===== src/rtl/tcp_server_ctrl_pkg.sv =====
// Shared definitions for the passive-open TCP controller: flag masks, connection
// states, pending-control kinds and the outgoing segment record.
package tcp_server_ctrl_pkg;

  localparam logic [5:0] F_FIN = 6'h01;
  localparam logic [5:0] F_SYN = 6'h02;
  localparam logic [5:0] F_RST = 6'h04;
  localparam logic [5:0] F_PSH = 6'h08;
  localparam logic [5:0] F_ACK = 6'h10;
  localparam logic [5:0] F_URG = 6'h20;

  typedef enum logic [2:0] {
    ST_LISTEN     = 3'd0,
    ST_SYN_RCVD   = 3'd1,
    ST_ESTAB      = 3'd2,
    ST_CLOSE_WAIT = 3'd3,
    ST_LAST_ACK   = 3'd4
  } conn_state_e;

  typedef enum logic [1:0] {
    CTL_NONE   = 2'd0,
    CTL_SYNACK = 2'd1,
    CTL_FINACK = 2'd2,
    CTL_ACK    = 2'd3
  } ctl_e;

  typedef struct packed {
    logic [5:0]  flag;
    logic [31:0] seq;
    logic [31:0] ack;
  } tx_seg_t;

endpackage


===== src/rtl/tcp_server_ctrl_timer.sv =====
// Restartable 32-bit up-counter; pulses expire for one cycle when the count reaches
// limit, then stops until restarted. Restart takes priority over clear.
module tcp_timer (
  input  logic        clk,
  input  logic        rst,
  input  logic        restart,
  input  logic        clear,
  input  logic [31:0] limit,
  output logic        expire
);
  logic [31:0] cnt_q, cnt_d;
  logic        run_q, run_d;

  assign expire = run_q && (cnt_q == limit);

  always_comb begin
    cnt_d = cnt_q;
    run_d = run_q;
    if (restart) begin
      cnt_d = '0;
      run_d = 1'b1;
    end else if (clear || expire) begin
      cnt_d = '0;
      run_d = 1'b0;
    end else if (run_q) begin
      cnt_d = cnt_q + 32'd1;
    end
  end

  always_ff @(posedge clk or posedge rst) begin
    if (rst) begin
      cnt_q <= '0;
      run_q <= 1'b0;
    end else begin
      cnt_q <= cnt_d;
      run_q <= run_d;
    end
  end
endmodule


===== src/rtl/tcp_server_ctrl.sv =====
// Passive-open TCP endpoint: LISTEN -> SYN_RCVD -> ESTAB -> CLOSE_WAIT -> LAST_ACK,
// with one registered tx slot toward the encoder and delayed/piggybacked ACKs.
module tcp_server_ctrl
  import tcp_server_ctrl_pkg::*;
#(
  parameter logic [31:0] ISS        = 32'h0000_4000,
  parameter logic [31:0] ACK_DELAY  = 32'd1000000,
  parameter logic [31:0] RTO_CYCLES = 32'd4000000,
  parameter int          MAX_RETX   = 3,
  parameter int          LEN_W      = 16
) (
  input  logic             clk,
  input  logic             rst,
  input  logic             rx_seg_valid,
  input  logic [5:0]       rx_flag,
  input  logic [31:0]      rx_seq,
  input  logic [31:0]      rx_ack,
  input  logic [LEN_W-1:0] rx_len,
  input  logic             app_tx_valid,
  input  logic [LEN_W-1:0] app_tx_len,
  output logic             app_tx_accept,
  output logic             tx_valid,
  input  logic             tx_ready,
  output logic [5:0]       tx_flag,
  output logic [31:0]      tx_seq,
  output logic [31:0]      tx_ack,
  output logic             rx_deliver,
  output logic [2:0]       conn_state
);
  conn_state_e state_q, state_d;
  ctl_e        ctl_q, ctl_d;
  tx_seg_t     tx_seg_q, tx_seg_d;
  logic [31:0] snd_nxt_q, snd_nxt_d, rcv_nxt_q, rcv_nxt_d;
  logic [7:0]  retx_q, retx_d;
  logic        need_ack_q, need_ack_d, dly_due_q, dly_due_d, tx_valid_q, tx_valid_d;
  logic        dly_restart, dly_clear, dly_exp, rto_restart, rto_clear, rto_exp;
  logic        drop, in_order, slot_free;
  logic        unused_flags;

  assign unused_flags = ^{rx_flag[5], rx_flag[3]};

  tcp_timer u_dly_timer (
    .clk(clk), .rst(rst), .restart(dly_restart), .clear(dly_clear),
    .limit(ACK_DELAY), .expire(dly_exp)
  );

  tcp_timer u_rto_timer (
    .clk(clk), .rst(rst), .restart(rto_restart), .clear(rto_clear),
    .limit(RTO_CYCLES), .expire(rto_exp)
  );

  assign in_order  = (rx_seq == rcv_nxt_q);
  assign slot_free = !tx_valid_q || tx_ready;

  always_comb begin
    state_d       = state_q;
    ctl_d         = ctl_q;
    snd_nxt_d     = snd_nxt_q;
    rcv_nxt_d     = rcv_nxt_q;
    retx_d        = retx_q;
    need_ack_d    = need_ack_q;
    dly_due_d     = dly_due_q;
    tx_valid_d    = tx_valid_q && !tx_ready;
    tx_seg_d      = tx_seg_q;
    rx_deliver    = 1'b0;
    app_tx_accept = 1'b0;
    dly_restart   = 1'b0;
    dly_clear     = 1'b0;
    rto_restart   = 1'b0;
    rto_clear     = 1'b0;
    drop          = 1'b0;

    // Receive side runs first so anything loaded this cycle sees the new rcv_nxt.
    if (rx_seg_valid) begin
      if ((rx_flag & F_RST) != 6'd0 && state_q != ST_LISTEN) begin
        drop = 1'b1;
      end else begin
        case (state_q)
          ST_LISTEN: begin
            if ((rx_flag & F_SYN) != 6'd0 && (rx_flag & F_ACK) == 6'd0) begin
              rcv_nxt_d = rx_seq + 32'd1;
              snd_nxt_d = ISS + 32'd1;
              ctl_d     = CTL_SYNACK;
              retx_d    = '0;
              state_d   = ST_SYN_RCVD;
            end
          end
          ST_SYN_RCVD: begin
            if ((rx_flag & F_ACK) != 6'd0 && rx_ack == snd_nxt_q) begin
              state_d   = ST_ESTAB;
              ctl_d     = CTL_NONE;
              retx_d    = '0;
              rto_clear = 1'b1;
            end else if ((rx_flag & F_SYN) != 6'd0) begin
              ctl_d = CTL_SYNACK;
            end
          end
          ST_ESTAB: begin
            if (in_order && (rx_flag & F_FIN) != 6'd0) begin
              rcv_nxt_d  = rcv_nxt_q + 32'(rx_len) + 32'd1;
              rx_deliver = (rx_len != '0);
              ctl_d      = CTL_ACK;
              state_d    = ST_CLOSE_WAIT;
            end else if (in_order && rx_len != '0) begin
              rcv_nxt_d  = rcv_nxt_q + 32'(rx_len);
              rx_deliver = 1'b1;
              if (need_ack_q) begin
                ctl_d = CTL_ACK;
              end else begin
                need_ack_d  = 1'b1;
                dly_restart = 1'b1;
              end
            end else if (!in_order) begin
              ctl_d = CTL_ACK;
            end
          end
          ST_LAST_ACK: begin
            if ((rx_flag & F_ACK) != 6'd0 && rx_ack == snd_nxt_q) begin
              state_d   = ST_LISTEN;
              snd_nxt_d = ISS;
              ctl_d     = CTL_NONE;
              retx_d    = '0;
              rto_clear = 1'b1;
            end
          end
          default: ;
        endcase
      end
    end

    if (!drop && rto_exp && (state_d == ST_SYN_RCVD || state_d == ST_LAST_ACK)) begin
      if (retx_q == 8'(MAX_RETX)) begin
        drop = 1'b1;
      end else begin
        ctl_d  = (state_d == ST_SYN_RCVD) ? CTL_SYNACK : CTL_FINACK;
        retx_d = retx_q + 8'd1;
      end
    end

    if (dly_exp && need_ack_q) dly_due_d = 1'b1;

    // Once the ACK for the peer's FIN has been handed to the slot, queue our FIN.
    if (!drop && state_d == ST_CLOSE_WAIT && ctl_d == CTL_NONE) begin
      state_d   = ST_LAST_ACK;
      snd_nxt_d = snd_nxt_d + 32'd1;
      ctl_d     = CTL_FINACK;
      retx_d    = '0;
    end

    if (drop) begin
      state_d     = ST_LISTEN;
      snd_nxt_d   = ISS;
      ctl_d       = CTL_NONE;
      retx_d      = '0;
      need_ack_d  = 1'b0;
      dly_due_d   = 1'b0;
      tx_valid_d  = 1'b0;
      rx_deliver  = 1'b0;
      dly_restart = 1'b0;
      dly_clear   = 1'b1;
      rto_clear   = 1'b1;
    end else if (slot_free) begin
      if (ctl_d != CTL_NONE) begin
        tx_valid_d   = 1'b1;
        tx_seg_d.ack = rcv_nxt_d;
        case (ctl_d)
          CTL_SYNACK: begin
            tx_seg_d.flag = F_SYN | F_ACK;
            tx_seg_d.seq  = ISS;
            rto_restart   = 1'b1;
          end
          CTL_FINACK: begin
            tx_seg_d.flag = F_FIN | F_ACK;
            tx_seg_d.seq  = snd_nxt_d - 32'd1;
            rto_restart   = 1'b1;
          end
          default: begin
            tx_seg_d.flag = F_ACK;
            tx_seg_d.seq  = snd_nxt_d;
          end
        endcase
        ctl_d       = CTL_NONE;
        need_ack_d  = 1'b0;
        dly_due_d   = 1'b0;
        dly_restart = 1'b0;
        dly_clear   = 1'b1;
      end else if (state_d == ST_ESTAB && app_tx_valid) begin
        tx_valid_d    = 1'b1;
        tx_seg_d.flag = F_PSH | F_ACK;
        tx_seg_d.seq  = snd_nxt_d;
        tx_seg_d.ack  = rcv_nxt_d;
        snd_nxt_d     = snd_nxt_d + 32'(app_tx_len);
        app_tx_accept = 1'b1;
        need_ack_d    = 1'b0;
        dly_due_d     = 1'b0;
        dly_restart   = 1'b0;
        dly_clear     = 1'b1;
      end else if (dly_due_d && need_ack_d) begin
        tx_valid_d    = 1'b1;
        tx_seg_d.flag = F_ACK;
        tx_seg_d.seq  = snd_nxt_d;
        tx_seg_d.ack  = rcv_nxt_d;
        need_ack_d    = 1'b0;
        dly_due_d     = 1'b0;
      end
    end
  end

  always_ff @(posedge clk or posedge rst) begin
    if (rst) begin
      state_q    <= ST_LISTEN;
      ctl_q      <= CTL_NONE;
      snd_nxt_q  <= ISS;
      rcv_nxt_q  <= '0;
      retx_q     <= '0;
      need_ack_q <= 1'b0;
      dly_due_q  <= 1'b0;
      tx_valid_q <= 1'b0;
      tx_seg_q   <= '0;
    end else begin
      state_q    <= state_d;
      ctl_q      <= ctl_d;
      snd_nxt_q  <= snd_nxt_d;
      rcv_nxt_q  <= rcv_nxt_d;
      retx_q     <= retx_d;
      need_ack_q <= need_ack_d;
      dly_due_q  <= dly_due_d;
      tx_valid_q <= tx_valid_d;
      tx_seg_q   <= tx_seg_d;
    end
  end

  assign tx_valid   = tx_valid_q;
  assign tx_flag    = tx_seg_q.flag;
  assign tx_seq     = tx_seg_q.seq;
  assign tx_ack     = tx_seg_q.ack;
  assign conn_state = state_q;
endmodule

===== config.mk =====
export PLATFORM = asap7
export DESIGN_NAME = tcp_server_ctrl
export DESIGN_NICKNAME = d
export VERILOG_FILES = /design/src/rtl/tcp_server_ctrl_pkg.sv /design/src/rtl/tcp_server_ctrl_timer.sv /design/src/rtl/tcp_server_ctrl.sv
export SDC_FILE = /design/constraint.sdc
export NUM_CORES = 1
export LEC_CHECK = 0
export BUFFER_PORTS_ARGS = -buffer_cell BUFx4_ASAP7_75t_R
export CAP_MARGIN = 20
export CORE_MARGIN = 1
export CORE_UTILIZATION = 35
export CORNER = TC
export CTS_CLUSTER_DIAMETER = 15
export DETAILED_ROUTE_END_ITERATION = 10
export PLACE_DENSITY = 0.52
export SETUP_SLACK_MARGIN = 20.0
export SYNTH_ARGS = -nofsm -noshare
export SYNTH_HDL_FRONTEND = slang
export SYNTH_HIERARCHICAL = 1
export SYNTH_MINIMUM_KEEP_SIZE = 0
export SYNTH_SLANG_ARGS = --single-unit

===== constraint.sdc =====
# times in ps, capacitances in fF
create_clock -name clk -period 1375 [get_ports clk]
set_input_delay 137.5 -clock clk [delete_from_list [all_inputs] [get_ports clk]]
set_output_delay 137.5 -clock clk [all_outputs]
set_load 1 [all_outputs]

Word-level counts from Yosys, hierarchy flattened
Index checks and enable logic that the tools add are counted.
{"block": "classes", "n_addsub": 9, "n_eq_ne": 14, "muxes": 123, "bitwise": 1, "n_reduce_logical": 37}
{"cell": "$mux 32", "count": 20}
{"cell": "$mux 70", "count": 3}
{"cell": "$add 32x1->32 const B", "count": 5}
{"cell": "$pmux 32 s2", "count": 2}
{"cell": "$pmux 34 s2", "count": 1}
{"cell": "$add 32x16->32", "count": 2}
{"cell": "$eq 32x32->1", "count": 2}
{"cell": "$mux 8", "count": 8}
{"cell": "$mux 1", "count": 61}
{"cell": "$mux 2", "count": 17}
{"cell": "$eq 32x20->1 const B", "count": 1}
{"cell": "$eq 32x22->1 const B", "count": 1}
{"cell": "$sub 32x1->32 const B", "count": 1}
{"cell": "$mux 3", "count": 8}
{"cell": "$pmux 8 s2", "count": 1}
{"cell": "$reduce_bool 16->1", "count": 1}
{"cell": "$logic_and 1x1->1", "count": 15}
{"cell": "$pmux 3 s4", "count": 1}
{"cell": "$reduce_bool 3->1", "count": 4}
{"cell": "$eq 3x2->1 const B", "count": 3}
{"cell": "$add 8x1->8 const B", "count": 1}
{"cell": "$eq 8x2->1 const B", "count": 1}
{"cell": "$pmux 2 s4", "count": 1}
{"cell": "$eq 3x1->1 const B", "count": 2}
{"cell": "12 further kinds", "count": 22}
{"block": "totals", "ff_bits": 216, "in_bits": 107, "out_inout_bits": 76, "wordCells": 199}

Longest topological paths before layout
{"block": "logic_depth", "ltp_word": 23, "ltp_mapped": 23, "mapped_depth_nobuf": 20}

Modules after synthesis
Netlist, hierarchy kept.
{"mod": "tcp_server_ctrl", "n_inst": 1, "cells_each": 1852, "area_per_inst_um2": 230.437, "seq_area_each_um2": 56.104}
{"mod": "tcp_timer at u_rto_timer", "n_inst": 1, "cells_each": 230, "area_per_inst_um2": 33.986, "seq_area_each_um2": 12.510}
{"mod": "tcp_timer at u_dly_timer", "n_inst": 1, "cells_each": 232, "area_per_inst_um2": 33.811, "seq_area_each_um2": 12.510}

Least setup slack after synthesis
OpenSTA, ideal clock, no wires.
{"block": "synth_timing", "path_kind": "input to register", "start": "in rx_len[15]", "end": "reg tx_seg_q (netlist bit tx_seq[29])", "setup_ps": 24.9, "t_arrival_ps": 829.5, "required_ps": 1350.1, "path_slack_ps": 520.6, "cell_stages": 18, "path_cell_list": "BUFx3 OR4x1 OR5x1 OR3x1 AOI211x1 OA22x2 AOI21x1 OR4x1 OR4x1 OR5x1 BUFx6f OR4x1 XNOR2x1 OR5x1 OR5x1 OR5x1 OA211x2 AOI21x1"}
{"block": "synth_via", "elab_chain_cells": 16, "elab_cells_between_ends": 32}
{"element": "start: declaration", "line": "tcp_server_ctrl.sv:18", "rtl": "input logic [LEN_W-1:0] rx_len,"}
{"element": "$reduce_bool 16->1 *", "line": "tcp_server_ctrl.sv:104", "rtl": "end else if (in_order && rx_len != '0) begin"}
{"element": "$logic_and 1x1->1 *", "line": "tcp_server_ctrl.sv:104"}
{"element": "branches (longest 14 deep; another with $sub 32x1->32)"}
{"element": "end signal: assignment", "line": "tcp_server_ctrl.sv:229", "rtl": "tx_seg_q <= tx_seg_d;"}
{"element": "end: declaration", "line": "tcp_server_ctrl.sv:32", "rtl": "tx_seg_t tx_seg_q, tx_seg_d;"}
Mark *: on every way between the ends. The select of a mux whose other input is x is not followed.
A chain may end at the register's enable or synchronous reset.

Final worst setup path
{"block": "layout_timing", "start": "reg state_q[2], in the netlist conn_state[2]", "end": "reg tx_seg_q (netlist bit tx_seq[30])"}
{"block": "layout_via", "elab_chain_cells": 16, "elab_cells_between_ends": 58}
{"element": "start: declaration", "line": "tcp_server_ctrl.sv:30", "rtl": "conn_state_e state_q, state_d;"}
{"element": "start signal: assignment", "line": "tcp_server_ctrl.sv:221", "rtl": "state_q <= state_d;"}
{"element": "branches (longest 16 deep; another with $add 32x1->32)"}
Parallel ways; which one is timed is not known. The select of a mux whose other input is x is not followed.

==> metrics list <==
* Status: complete, no violations
- After clock tree synthesis, the clock-pin slew on the worst setup and hold paths is around 14 ps.
- Clock Sink Count: 214
- Hold Path Depth: 1
* Via count of the first global-routing pass: about 21k
* Detail-routed net length per standard cell: 2.825 um
- The complex-gate fraction of the synthesized area came to 0.2207.
* Total track usage: 0.1010
- Gate Count Post-Synth: 2314
- STA classifies the critical path endpoint as a flip-flop.
- CTS H-tree lvls: 1
- The repair_antennas step left the layout with diodes totalling 0.
* Required time at the worst-slack endpoint: about 1400 ps
- Once placement completed, the tool counted placed cells totaling approximately 3.0k.
* R2r startpoint: conn_state[2]
* Total wire length: 8449 um
- The routed design could run at a clock period as short as just under 1000 ps.
* Routed Antenna Nets: 0
- Fill cells in the final layout number between 4k and 5k.
- Synth unique cells: between 50 and 60
- IO Pins: approximately 180
- Compared with the post-synthesis result, the final layout area differs by 12.22%.
- Sequential area share after synthesis: 0.2720
- CTS placed an instance of BUFx8_ASAP7_75t_R at the clock tree root.
* Power density over the cells: between 2000 and 3000 nW/um^2
- Router iterations before antenna repair: 4
* Min Hold Slack: around 56 ps
- Die Footprint: roughly 1000 sq um
* Maximum frequency from static timing analysis: 1040 MHz
- STA puts the critical path data arrival time at roughly 1000 ps.
* Worst slew pin tran: approximately 240 ps
- Number of cells upsized or downsized after cts: 0
* Pin count of the biggest net entering global routing: a little over 80
- Measured against its own limit, the worst slew margin works out to 0.2564.
- Number of register bits inferred by synthesis: ~210
* Average instance area after synthesis: between 0.1 and 0.15 sq um
* Hold Buf Count CTS: 0
* Final-report hold violation count: 0
* Std-Cell Core Area: approximately 840 sq um
* Wire length of the first global-routing pass: around 12000 um
- The floorplan has approximately 110 rows.
- After routing, the total negative slack on setup checks comes to 0 ps.
- By area, the combinational part of the netlist is dominated by simple AND/OR/NAND/NOR gates.
- Worst Hold Path EP: tx_flag[4]
- WS Path Type: flip-flop to flip-flop
* Max Root-Sink Buffers: 3
* Peak supply drop: ~1000 uV
* Number of DRC violations after detailed routing: 0
- Critical path peak fanout: 39
* Sequential cell area: around 81 sq um
- From left edge to right edge, the die measures ~31 um.
* Share of post-route cells with drive strength above 1: 0.3144
- After synthesis, the share of flip-flops with an asynchronous set or reset is 1.000.
- Across all layers, the routed design uses roughly 24k vias.
- Dividing the detail-routed via count by the number of cells gives roughly 8.1.
- The worst register-to-register path ends at tx_seq[30].
* Final number of max-transition violations: 0
- The count of cells in the finished layout, fillers not included, comes to about 3k.
* GPL Wtd Cong: a little over 0.6
- The number of cells on the worst reg-to-reg path is 15.
- RSZ-0062 raised after global routing: no
* Leakage power summed over all cells: about 250 nW
- The initial utilization of the core area, before any placement, comes to 0.3540.
* Arithmetic-cell share of the synthesized area counting full adders, half adders and majority gates: 0.01105
* Net count of the finished layout: ~2.8k
- The library cell used most frequently in the layout, excluding fill and tap cells, is TIEHIx1_ASAP7_75t_R.
- The number of clock buffers added by TritonCTS is 17.
* Half-perimeter wire length after detailed placement: roughly 6400 um
- Count of buffers from port buffering: between 150 and 200
- Number of warnings printed during yosys synthesis: 34
* Initial DRC count: 540
- Setup slack of the most critical reg-to-reg path: 413 ps
- Leaving out fill and tap cells, the most frequent cells in the layout are 247 x TIEHIx1_ASAP7_75t_R, 214 x DFFASRHQNx1_ASAP7_75t_R, 186 x INVx1_ASAP7_75t_R.
* Type of the most critical hold path: flip-flop to flip-flop
* Post-synthesis cell area: roughly 300 sq um
- Period utilisation layout: 0.6993
* Global route overflow: 0
- Post-CTS setup buffers: 0
- The most used flip-flop cell after synthesis is DFFASRHQNx1_ASAP7_75t_R.
- Min-Delay Startpoint: tx_flag[4]
- Summing all multi-input logic gate instances after layout gives between 150 and 200 sq um.
- Clock latency of the later-clocked register in the worst-skew pair: just under 90 ps
- In this run the vertical extent of the chip is between 30 and 40 um.
* Post-synthesis xor/xnor area fraction: 0.1288
* TritonCTS clock tree: built
* Post-synthesis simple-gate area fraction: 0.2967
- STA classifies the critical path startpoint as a flip-flop.
* Total of max-cap violations: 0
- Final setup skew: 9.517 ps
- Final Setup Violations: 0
==> kinds of logic after synthesis <==
| group | Yosys count |
|---|---|
| buffers and inverters | 348 |
| DFF | 214 |
| AOI/OAI and AO/OA | 561 |
| xor gates and xnor gates | 239 |
| other | 4 |
| and+or+nand+nor | 924 |
| adders and majority gates | 24 |
==> power breakdown <==
group	switching [mW]	internal, mW	total [mW]
logic	0.236	0.252	0.489
registers	0.0507	0.206	0.257
clock network	0.0754	0.0903	0.166
total	0.363	0.549	0.912
==> state kept, by name, summed over array words and instances (netlist names) <==
| signal | count |
|---|---|
| rcv_nxt_q | 32 |
| snd_nxt_q | 32 |
| tx_ack | 32 |
| tx_seq | 32 |
| u_dly_timer/cnt_q | 32 |
| u_rto_timer/cnt_q | 32 |
| retx_q | 8 |
| tx_flag | 4 |
| conn_state | 3 |
| ctl_q | 2 |
| dly_due_q | 1 |
| need_ack_q | 1 |
| tx_valid | 1 |
| u_dly_timer/run_q | 1 |
| u_rto_timer/run_q | 1 |
==> final cells by class <==
cell class,instances,share of cell area
Multi-Input combinational cell,1748,0.5857
Sequential cell,214,0.2424
Timing Repair Buffer,191,0.05803
Tie cell,354,0.04627
Inverter,187,0.02457
Tap cell,268,0.02335
Clock buffer,24,0.01751
Clock inverter,5,0.002135
==> per-stage QoR <==
| step | cell area [sq um] | utilization | power [mW] | setup WS [ps] |
|---|---|---|---|---|
| after floorplan | 313.5 | - | 0.6491 | 520.6 |
| after global placement | 328.1 | 0.3895 | 0.7458 | 413.8 |
| after detailed placement | 328.1 | 0.3895 | 0.7477 | 412.2 |
| after CTS | 334.7 | 0.3973 | 0.9169 | 429.9 |
| after global routing | 334.7 | 0.3973 | 0.9469 | 397.0 |
| final | 334.7 | 0.3973 | 0.9116 | 413.5 |
==> metal layers <==
| layer | routed length [um] | share of wire | vias up | GRT usage |
|---|---|---|---|---|
| M5 | 229 | 0.027 | 6 | 0.01978 |
| M7 | 0 | 0 | - | 0 |
| M4 | 722 | 0.085 | 149 | 0.02004 |
| M2 | 3366 | 0.40 | 13890 | 0.2437 |
| M3 | 4130 | 0.49 | 1384 | 0.2073 |
| M6 | 0 | 0 | 0 | 0 |
| M1 | - | - | 8742 | - |
==> critical path, cell delays in order (launching register included) <==
cell,delay (ps)
DFFASRHQNx1_ASAP7_75t_R,93
AND2x2_ASAP7_75t_R,87
NAND2x1_ASAP7_75t_R,126
OA21x2_ASAP7_75t_R,52
AOI21x1_ASAP7_75t_R,15
OR4x1_ASAP7_75t_R,57
OR4x1_ASAP7_75t_R,66
OR5x1_ASAP7_75t_R,84
OR3x1_ASAP7_75t_R,44
XNOR2x1_ASAP7_75t_R,48
OR5x1_ASAP7_75t_R,70
OR5x1_ASAP7_75t_R,64
OR5x1_ASAP7_75t_R,54
NOR2x1_ASAP7_75t_R,22
OR3x1_ASAP7_75t_R,20
OA21x2_ASAP7_75t_R,21
==> synth_stat cells (all sizes together) (31+ instances only) <==
| cell type | number | share of area |
|---|---|---|
| INV | 187 | 0.027 |
| NOR2 | 95 | 0.028 |
| DFFASRHQN | 214 | 0.27 |
| AO32 | 44 | 0.017 |
| XOR2 | 93 | 0.050 |
| AND2 | 104 | 0.031 |
| XNOR2 | 146 | 0.079 |
| OR4 | 74 | 0.025 |
| OAI21 | 64 | 0.025 |
| OA21 | 91 | 0.031 |
| OR5 | 56 | 0.022 |
| NAND2 | 132 | 0.039 |
| OR2 | 87 | 0.026 |
| AO21 | 134 | 0.039 |
| AND3 | 131 | 0.038 |
| OAI22 | 31 | 0.015 |
| AOI21 | 47 | 0.018 |
| AND4 | 92 | 0.032 |
| OR3 | 95 | 0.028 |
| BUF | 161 | 0.043 |
| OA211 | 48 | 0.019 |
==> worst max-delay path by stage <==
stage	start	to	slack (ps)	cells past startpoint
3_5_place_dp	rx_ack[27]	tx_seq[30]	412	18
2_1_floorplan	rx_len[15]	tx_seq[29]	521	18
3_3_place_gp	rx_ack[27]	tx_seq[30]	414	18
5_1_grt	conn_state[2]	tx_seq[30]	397	15
4_1_cts	conn_state[2]	tx_seq[30]	430	15
6_report	conn_state[2]	tx_seq[30]	413	15
(Power assumes the default switching activity.)
